## src/rtl/display_pkg.sv

```systemverilog
// Shared definitions for the 7-segment scan controller: blank code,
// sequencer state encoding and an index-width helper.
package display_pkg;

  // BCD code the downstream decoder turns into "all segments off".
  localparam logic [3:0] BCD_BLANK = 4'hF;

  typedef enum logic [1:0] {
    S_IDLE    = 2'd0,
    S_CONVERT = 2'd1,
    S_COMMIT  = 2'd2
  } state_e;

  // Bits needed to count/index 0..n-1; never less than one bit.
  function automatic int idx_width(input int n);
    return (n > 1) ? $clog2(n) : 1;
  endfunction

endpackage

```

## src/rtl/bin2bcd_serial.sv

```systemverilog
// Serial binary-to-BCD converter (shift-add-3, one input bit per clock).
// Carries out of the top nibble are folded into a sticky overflow flag.
module bin2bcd_serial
  import display_pkg::*;
#(
  parameter int DATA_W     = 14,
  parameter int NUM_DIGITS = 4
) (
  input  logic                    clk,
  input  logic                    rst,
  input  logic                    start_i,
  input  logic [DATA_W-1:0]       value_i,
  output logic                    busy_o,
  output logic                    done_o,
  output logic [4*NUM_DIGITS-1:0] bcd_o,
  output logic                    ovf_o
);

  localparam int BCD_W = 4 * NUM_DIGITS;
  localparam int CNT_W = idx_width(DATA_W + 1);

  logic [DATA_W-1:0] bin_q, bin_d;
  logic [BCD_W-1:0]  bcd_q, bcd_d, adj;
  logic              ovf_q, ovf_d;
  logic [CNT_W-1:0]  cnt_q, cnt_d;

  // Datapath next state: capture on start, otherwise adjust-and-shift while bits remain.
  // NOTE: every variable gets a default before any branch so no latch can be inferred.
  always_comb begin
    adj   = bcd_q;
    bin_d = bin_q;
    bcd_d = bcd_q;
    ovf_d = ovf_q;
    cnt_d = cnt_q;
    for (int i = 0; i < NUM_DIGITS; i++) begin
      if (bcd_q[4*i +: 4] >= 4'd5) adj[4*i +: 4] = bcd_q[4*i +: 4] + 4'd3;
    end
    if (start_i) begin
      bin_d = value_i;
      bcd_d = '0;
      ovf_d = 1'b0;
      cnt_d = CNT_W'(DATA_W);
    end else if (cnt_q != '0) begin
      bin_d = bin_q << 1;
      bcd_d = {adj[BCD_W-2:0], bin_q[DATA_W-1]};
      // The bit leaving the top nibble is a carry into a digit we do not have.
      ovf_d = ovf_q | adj[BCD_W-1];
      cnt_d = cnt_q - CNT_W'(1);
    end
  end

  // Datapath registers.
  // NOTE: sequential state uses non-blocking '<=' so all registers update together.
  always_ff @(posedge clk or posedge rst) begin
    if (rst) begin
      bin_q <= '0;
      bcd_q <= '0;
      ovf_q <= 1'b0;
      cnt_q <= '0;
    end else begin
      bin_q <= bin_d;
      bcd_q <= bcd_d;
      ovf_q <= ovf_d;
      cnt_q <= cnt_d;
    end
  end

  assign busy_o = (cnt_q != '0);
  // High during the clock whose edge performs the final shift.
  assign done_o = (cnt_q == CNT_W'(1));
  assign bcd_o  = bcd_q;
  assign ovf_o  = ovf_q;

endmodule

```

## src/rtl/display_scan_ctrl.sv

```systemverilog
// 7-segment display sequencer: load/busy handshake into a serial BCD
// converter, atomic commit into digit registers, and a free-running scan
// that multiplexes one digit at a time onto the shared decoder.
module display_scan_ctrl
  import display_pkg::*;
#(
  parameter int NUM_DIGITS = 4,
  parameter int DATA_W     = 14,
  parameter int SCAN_DIV   = 50000
) (
  input  logic                  clk,
  input  logic                  rst,
  input  logic                  load,
  input  logic [DATA_W-1:0]     value,
  input  logic                  blank_lz,
  output logic                  busy,
  output logic                  done,
  output logic                  overflow,
  output logic [3:0]            bcd_out,
  output logic [NUM_DIGITS-1:0] digit_en
);

  localparam int BCD_W  = 4 * NUM_DIGITS;
  localparam int IDX_W  = idx_width(NUM_DIGITS);
  localparam int SCAN_W = idx_width(SCAN_DIV);

  state_e state_q, state_d;

  logic             conv_start, conv_busy, conv_done, conv_ovf, commit;
  logic [BCD_W-1:0] conv_bcd;

  logic [NUM_DIGITS-1:0][3:0] digit_q;
  logic                       ovf_q, done_q;

  logic [SCAN_W-1:0]     scan_q, scan_d;
  logic [IDX_W-1:0]      idx_q, idx_d;
  logic [NUM_DIGITS-1:0] upper_zero;
  logic [3:0]            bcd_out_q, bcd_out_d;
  logic [NUM_DIGITS-1:0] digit_en_q, digit_en_d;

  bin2bcd_serial #(
    .DATA_W     (DATA_W),
    .NUM_DIGITS (NUM_DIGITS)
  ) u_conv (
    .clk     (clk),
    .rst     (rst),
    .start_i (conv_start),
    .value_i (value),
    .busy_o  (conv_busy),
    .done_o  (conv_done),
    .bcd_o   (conv_bcd),
    .ovf_o   (conv_ovf)
  );

  // Sequencer state register.
  always_ff @(posedge clk or posedge rst) begin
    if (rst) state_q <= S_IDLE;
    else     state_q <= state_d;
  end

  // Sequencer next state; a converter that went idle mid-conversion drops back to IDLE.
  always_comb begin
    state_d = state_q;
    case (state_q)
      S_IDLE:    if (load) state_d = S_CONVERT;
      S_CONVERT: begin
        if (conv_done)       state_d = S_COMMIT;
        else if (!conv_busy) state_d = S_IDLE;
      end
      S_COMMIT:  state_d = S_IDLE;
      default:   state_d = S_IDLE;
    endcase
  end

  // Sequencer outputs: loads are accepted only from IDLE.
  always_comb begin
    busy       = (state_q != S_IDLE);
    conv_start = (state_q == S_IDLE) && load;
    commit     = (state_q == S_COMMIT);
  end

  // Digit registers and status, updated only at commit so partial results never show.
  // NOTE: the digit bank is reset because the display must read 0 straight out of reset.
  always_ff @(posedge clk or posedge rst) begin
    if (rst) begin
      digit_q <= '0;
      ovf_q   <= 1'b0;
      done_q  <= 1'b0;
    end else begin
      done_q <= commit;
      if (commit) begin
        ovf_q   <= conv_ovf;
        digit_q <= conv_ovf ? {NUM_DIGITS{BCD_BLANK}} : conv_bcd;
      end
    end
  end

  // Scan divider and digit index next state; runs regardless of sequencer state.
  always_comb begin
    scan_d = scan_q + SCAN_W'(1);
    idx_d  = idx_q;
    if (scan_q == SCAN_W'(SCAN_DIV - 1)) begin
      scan_d = '0;
      idx_d  = (idx_q == IDX_W'(NUM_DIGITS - 1)) ? '0 : idx_q + IDX_W'(1);
    end
  end

  // Leading-zero blanking (blank_lz is used live) and one-hot-low enable for the current digit.
  always_comb begin
    upper_zero = '0;
    upper_zero[NUM_DIGITS-1] = (digit_q[NUM_DIGITS-1] == 4'd0);
    for (int i = NUM_DIGITS - 2; i >= 0; i--) begin
      upper_zero[i] = upper_zero[i+1] && (digit_q[i] == 4'd0);
    end
    bcd_out_d = digit_q[idx_q];
    if ((idx_q != '0) && blank_lz && upper_zero[idx_q]) bcd_out_d = BCD_BLANK;
    digit_en_d = ~(NUM_DIGITS'(1) << idx_q);
  end

  // Scan registers; bcd_out and digit_en change on the same edge.
  always_ff @(posedge clk or posedge rst) begin
    if (rst) begin
      scan_q     <= '0;
      idx_q      <= '0;
      bcd_out_q  <= BCD_BLANK;
      digit_en_q <= '1;
    end else begin
      scan_q     <= scan_d;
      idx_q      <= idx_d;
      bcd_out_q  <= bcd_out_d;
      digit_en_q <= digit_en_d;
    end
  end

  assign done     = done_q;
  assign overflow = ovf_q;
  assign bcd_out  = bcd_out_q;
  assign digit_en = digit_en_q;

endmodule

```

## config.mk

```make
export PLATFORM = asap7
export DESIGN_NAME = display_scan_ctrl
export DESIGN_NICKNAME = d
export VERILOG_FILES = /design/src/rtl/display_pkg.sv /design/src/rtl/bin2bcd_serial.sv /design/src/rtl/display_scan_ctrl.sv
export SDC_FILE = /design/constraint.sdc
export NUM_CORES = 1
export LEC_CHECK = 0
export ABC_AREA = 1
export BUFFER_PORTS_ARGS = -buffer_cell BUFx2_ASAP7_75t_R
export CORE_ASPECT_RATIO = 1.25
export CORE_MARGIN = 1
export CORE_UTILIZATION = 38
export CORNER = BC
export DETAILED_ROUTE_END_ITERATION = 7
export PLACE_DENSITY_LB_ADDON = 0.3
export SETUP_SLACK_MARGIN = 15.0
export SYNTH_ARGS = -nofsm -noshare
export SYNTH_HDL_FRONTEND = slang
export SYNTH_SLANG_ARGS = --single-unit
```

## constraint.sdc

```tcl
# times in ps, capacitances in fF
create_clock -name clk -period 290 [get_ports clk]
set_clock_uncertainty 20 [all_clocks]
set_input_delay 14.5 -clock clk [delete_from_list [all_inputs] [get_ports clk]]
set_output_delay 14.5 -clock clk [all_outputs]
set_load 5 [all_outputs]
```

==> results.yml <==
sta:
  hold_viol_final: 0
  tightest_slew_ps: 157
  setup_viol: 0
  drv_slew: 0
  rsz0062_at_grt: "false"
  setup_tns_ps: 0
  post-route-min-period_ps: 244
  post-route-period-util_pct: 84.1
  slew_headroom_pct: 50.9
  fmax_mhz: 4100
floorplanning:
  dieHeight_um: 16.9
  pin_count: 29
  core-area_sq_um: 176
  die_x_um: 14.0
  die_area_sq_um: 236
  rows: 55
  initial_core_util_pct: 38.5
clock_tree:
  cts_resized: 0
  cts_buffer_depth: 2
  cts-root-buf: "BUFx4"
  path_clk_slew_ps: 18
  cts_tree: "done"
  cts.sinks: 81
  cts_buffers: 9
  cts.htree.levels: 3
  clk_latency_ps: 47
finish:
  fin_cells: 727
  multi_input_area_sq_um: 31.8
  fill_cells: 905
  syn2layout_area_growth_pct: 20.1
  finalInstanceArea_sq_um: 81.5
  final_common_cell: "BUFx2"
  layout-drive-gt1-share_pct: 28.0
  diodes: 0
  nNetsFinal: 631
  utilization_pct: 46.2
  seqCellArea_sq_um: 30.7
  final_cell_mix: "94 x BUFx2, 81 x DFFASRHQNx1, 81 x TIEHIx1"
critical_path:
  crit_top_cell: "NAND2x2"
  cp_num_buf_inv: 2
  crit_required_ps: 305
  worst_setup_path_end_kind: "register"
  reg2reg_slack_ps: 46
  cp_top_family: "simple AND/OR/NAND/NOR gates"
  worstPathCellList: "AND2x2, NAND2x2, NAND2x2, INVx4, OAI21x1, BUFx2"
  start_kind: "register"
  critPathKind: "reg -> reg"
  crit_fanout: 20
  rr_worst_depth: 6
  r2r_end: "u_conv.bin_q[6]$_DFFE_PP0P_"
  arrival_ps: 259
  slowest_stage: "DFFASRHQNx1"
  rr_startpoint: "state_q[0]$_DFFE_PP0P_"
  max_stage_delay_ps: 54
  crit_cells: 6
synth:
  postSynthCellCount: 450
  syn_area_per_cell_sq_um: 0.151
  ys_warn_count: 1
  netlist_top_cells_area: "DFFASRHQNx1 45%, NOR2x1 7.6%, NAND2x1 4.8%"
  yosys.area_share.simple_pct: 24.4
  synth_adder_area_share_pct: 0
  yosysUniqueCellTypes: 28
  synth_xor_area_share_pct: 5.20
  synth-compound-area-share_pct: 17.3
  ys_seq_elements: 81
  netlist_area_sq_um: 67.9
  yosys.area.top_type: "DFFASRHQNx1"
  synth-seq-area-share_pct: 45.3
  synth_top_area_share_pct: 45.3
  synth_comb_area_leader: "simple AND/OR/NAND/NOR gates"
detailed_routing:
  firstDrtPassIters: 4
  dr.first_iter.drc_count: 48
  routed_wl_mm: 1.13
  vias: 4167
  postRouteAntennaNets: 0
  viasPerCell: 5.73
  post-route-drc-count: 0
  wire_per_inst_um: 1.56
pwr:
  power_density_nw_per_um2: 23800
  leakagePower_nw: 37.5
  ir_drop_mv: 4.84
global_route:
  grt_max_degree: 28
  grtUsageTotal_pct: 6.33
  first_global_vias: 4205
  grt_overflow: 0
  grt_pass1_wl_mm: 1.95
placement:
  post_dp_cell_area_sq_um: 74.9
  dp.cells: 647
  portBuffers: 28
  place_congestion: 0.515
  dp_hpwl_um: 800
run_status:
  status: "finished, final reports clean"
hold_path:
  min_path_type: "in -> async"
flow_run:
  drv_cap: 0
[synth_stat cells]
cell type / count
DFFASRHQNx1: 81
INVx1: 66
NOR2x1: 59
NAND2x1: 37
AOI21x1: 25
OAI21x1: 25
BUFx2: 20
NAND2x2: 20
OAI22x1: 18
XOR2x2: 18
AOI22x1: 16
NAND3x1: 15
AND2x2: 13
AO21x1: 8
AND3x1: 6
NOR3x1: 5
XNOR2x2: 4
BUFx3: 3
AND4x1: 2
AOI211x1: 1
BUFx12f: 1
BUFx4f: 1
BUFx6f: 1
INVx2: 1
INVx4: 1
NOR2x2: 1
OA21x2: 1
TIEHIx1: 1
[worst reg2reg max path: stages (launching register included)]
cell and delay, ps:
DFFASRHQNx1 54, AND2x2 24, NAND2x2 18, NAND2x2 36
INVx4 37, OAI21x1 26, BUFx2 16
[repair_timing]
action | CTS | global route
setup buffers | 0 | 0
hold endpoints to repair | 56 | 0
hold buffers | 65 | 0
[power by group]
part	switching, mW	internal, mW
registers	0.191	0.571
logic	0.457	0.426
clock network	0.143	0.150
[per-layer routing]
layer	part of all wire, %	track usage (%)	vias to the layer above	wire (um)
M1	-	-	1661	-
M2	38	13.0	2382	435
M3	56	14.3	108	630
M4	4.7	1.97	16	53
M5	1.2	1.37	0	14
M6	0	0	0	0
M7	0	0	-	0
[kinds of logic (layout without fill, tap and decap cells)]
family | after synthesis | in the layout
AO/OA/AOI/OAI | 94 | 94
flip-flops | 81 | 81
buffers and inverters | 94 | 181
XOR/XNOR | 22 | 22
other | 1 | 81
AND/OR/NAND/NOR | 158 | 158
[how the worst max path moves through the flow]
stage                                start                           end  slack [ps]
detailed placement  state_q[0]$_DFFE_PP0P_  u_conv.bcd_o[14]$_DFFE_PP0P_          64
CTS                 state_q[0]$_DFFE_PP0P_  u_conv.bin_q[11]$_DFFE_PP0P_          49
finish              state_q[0]$_DFFE_PP0P_   u_conv.bin_q[6]$_DFFE_PP0P_          46
global route        state_q[0]$_DFFE_PP0P_   u_conv.bin_q[6]$_DFFE_PP0P_          36
floorplan                              rst          bcd_out[0]$_DFF_PP1_          35
global placement    state_q[0]$_DFFE_PP0P_  u_conv.bcd_o[14]$_DFFE_PP0P_          65
[flip-flops by register name, indices dropped and copies added, names as in the netlist]
register      count
u_conv.bcd_o     16
state_q           2
u_conv.ovf_o      1
scan_q           16
u_conv.bin_q     14
done              1
digit_en          4
overflow          1
u_conv.cnt_q      4
bcd_out           4
idx_q             2
digit_q          16
[cell type report]
class	count	area share, %
Clock buffer	14	2.15
Inverter	68	3.74
Timing Repair Buffer	98	9.00
Multi-Input combinational cell	274	39.1
Tap cell	110	3.94
Sequential cell	81	37.7
Tie cell	81	4.35
Clock inverter	1	0.107
[through the flow]
step	setup slack, ps	hold WS [ps]	total power, mW
6_report	46.2	1.22	1.94
5_1_grt	36.5	2.09	2.01
4_1_cts	49.5	0.864	1.94
3_5_place_dp	63.8	9.04	1.57
3_3_place_gp	64.9	9.25	1.56
2_1_floorplan	34.8	-4.48	1.52
Note: power is estimated with default switching activity, not from simulation.
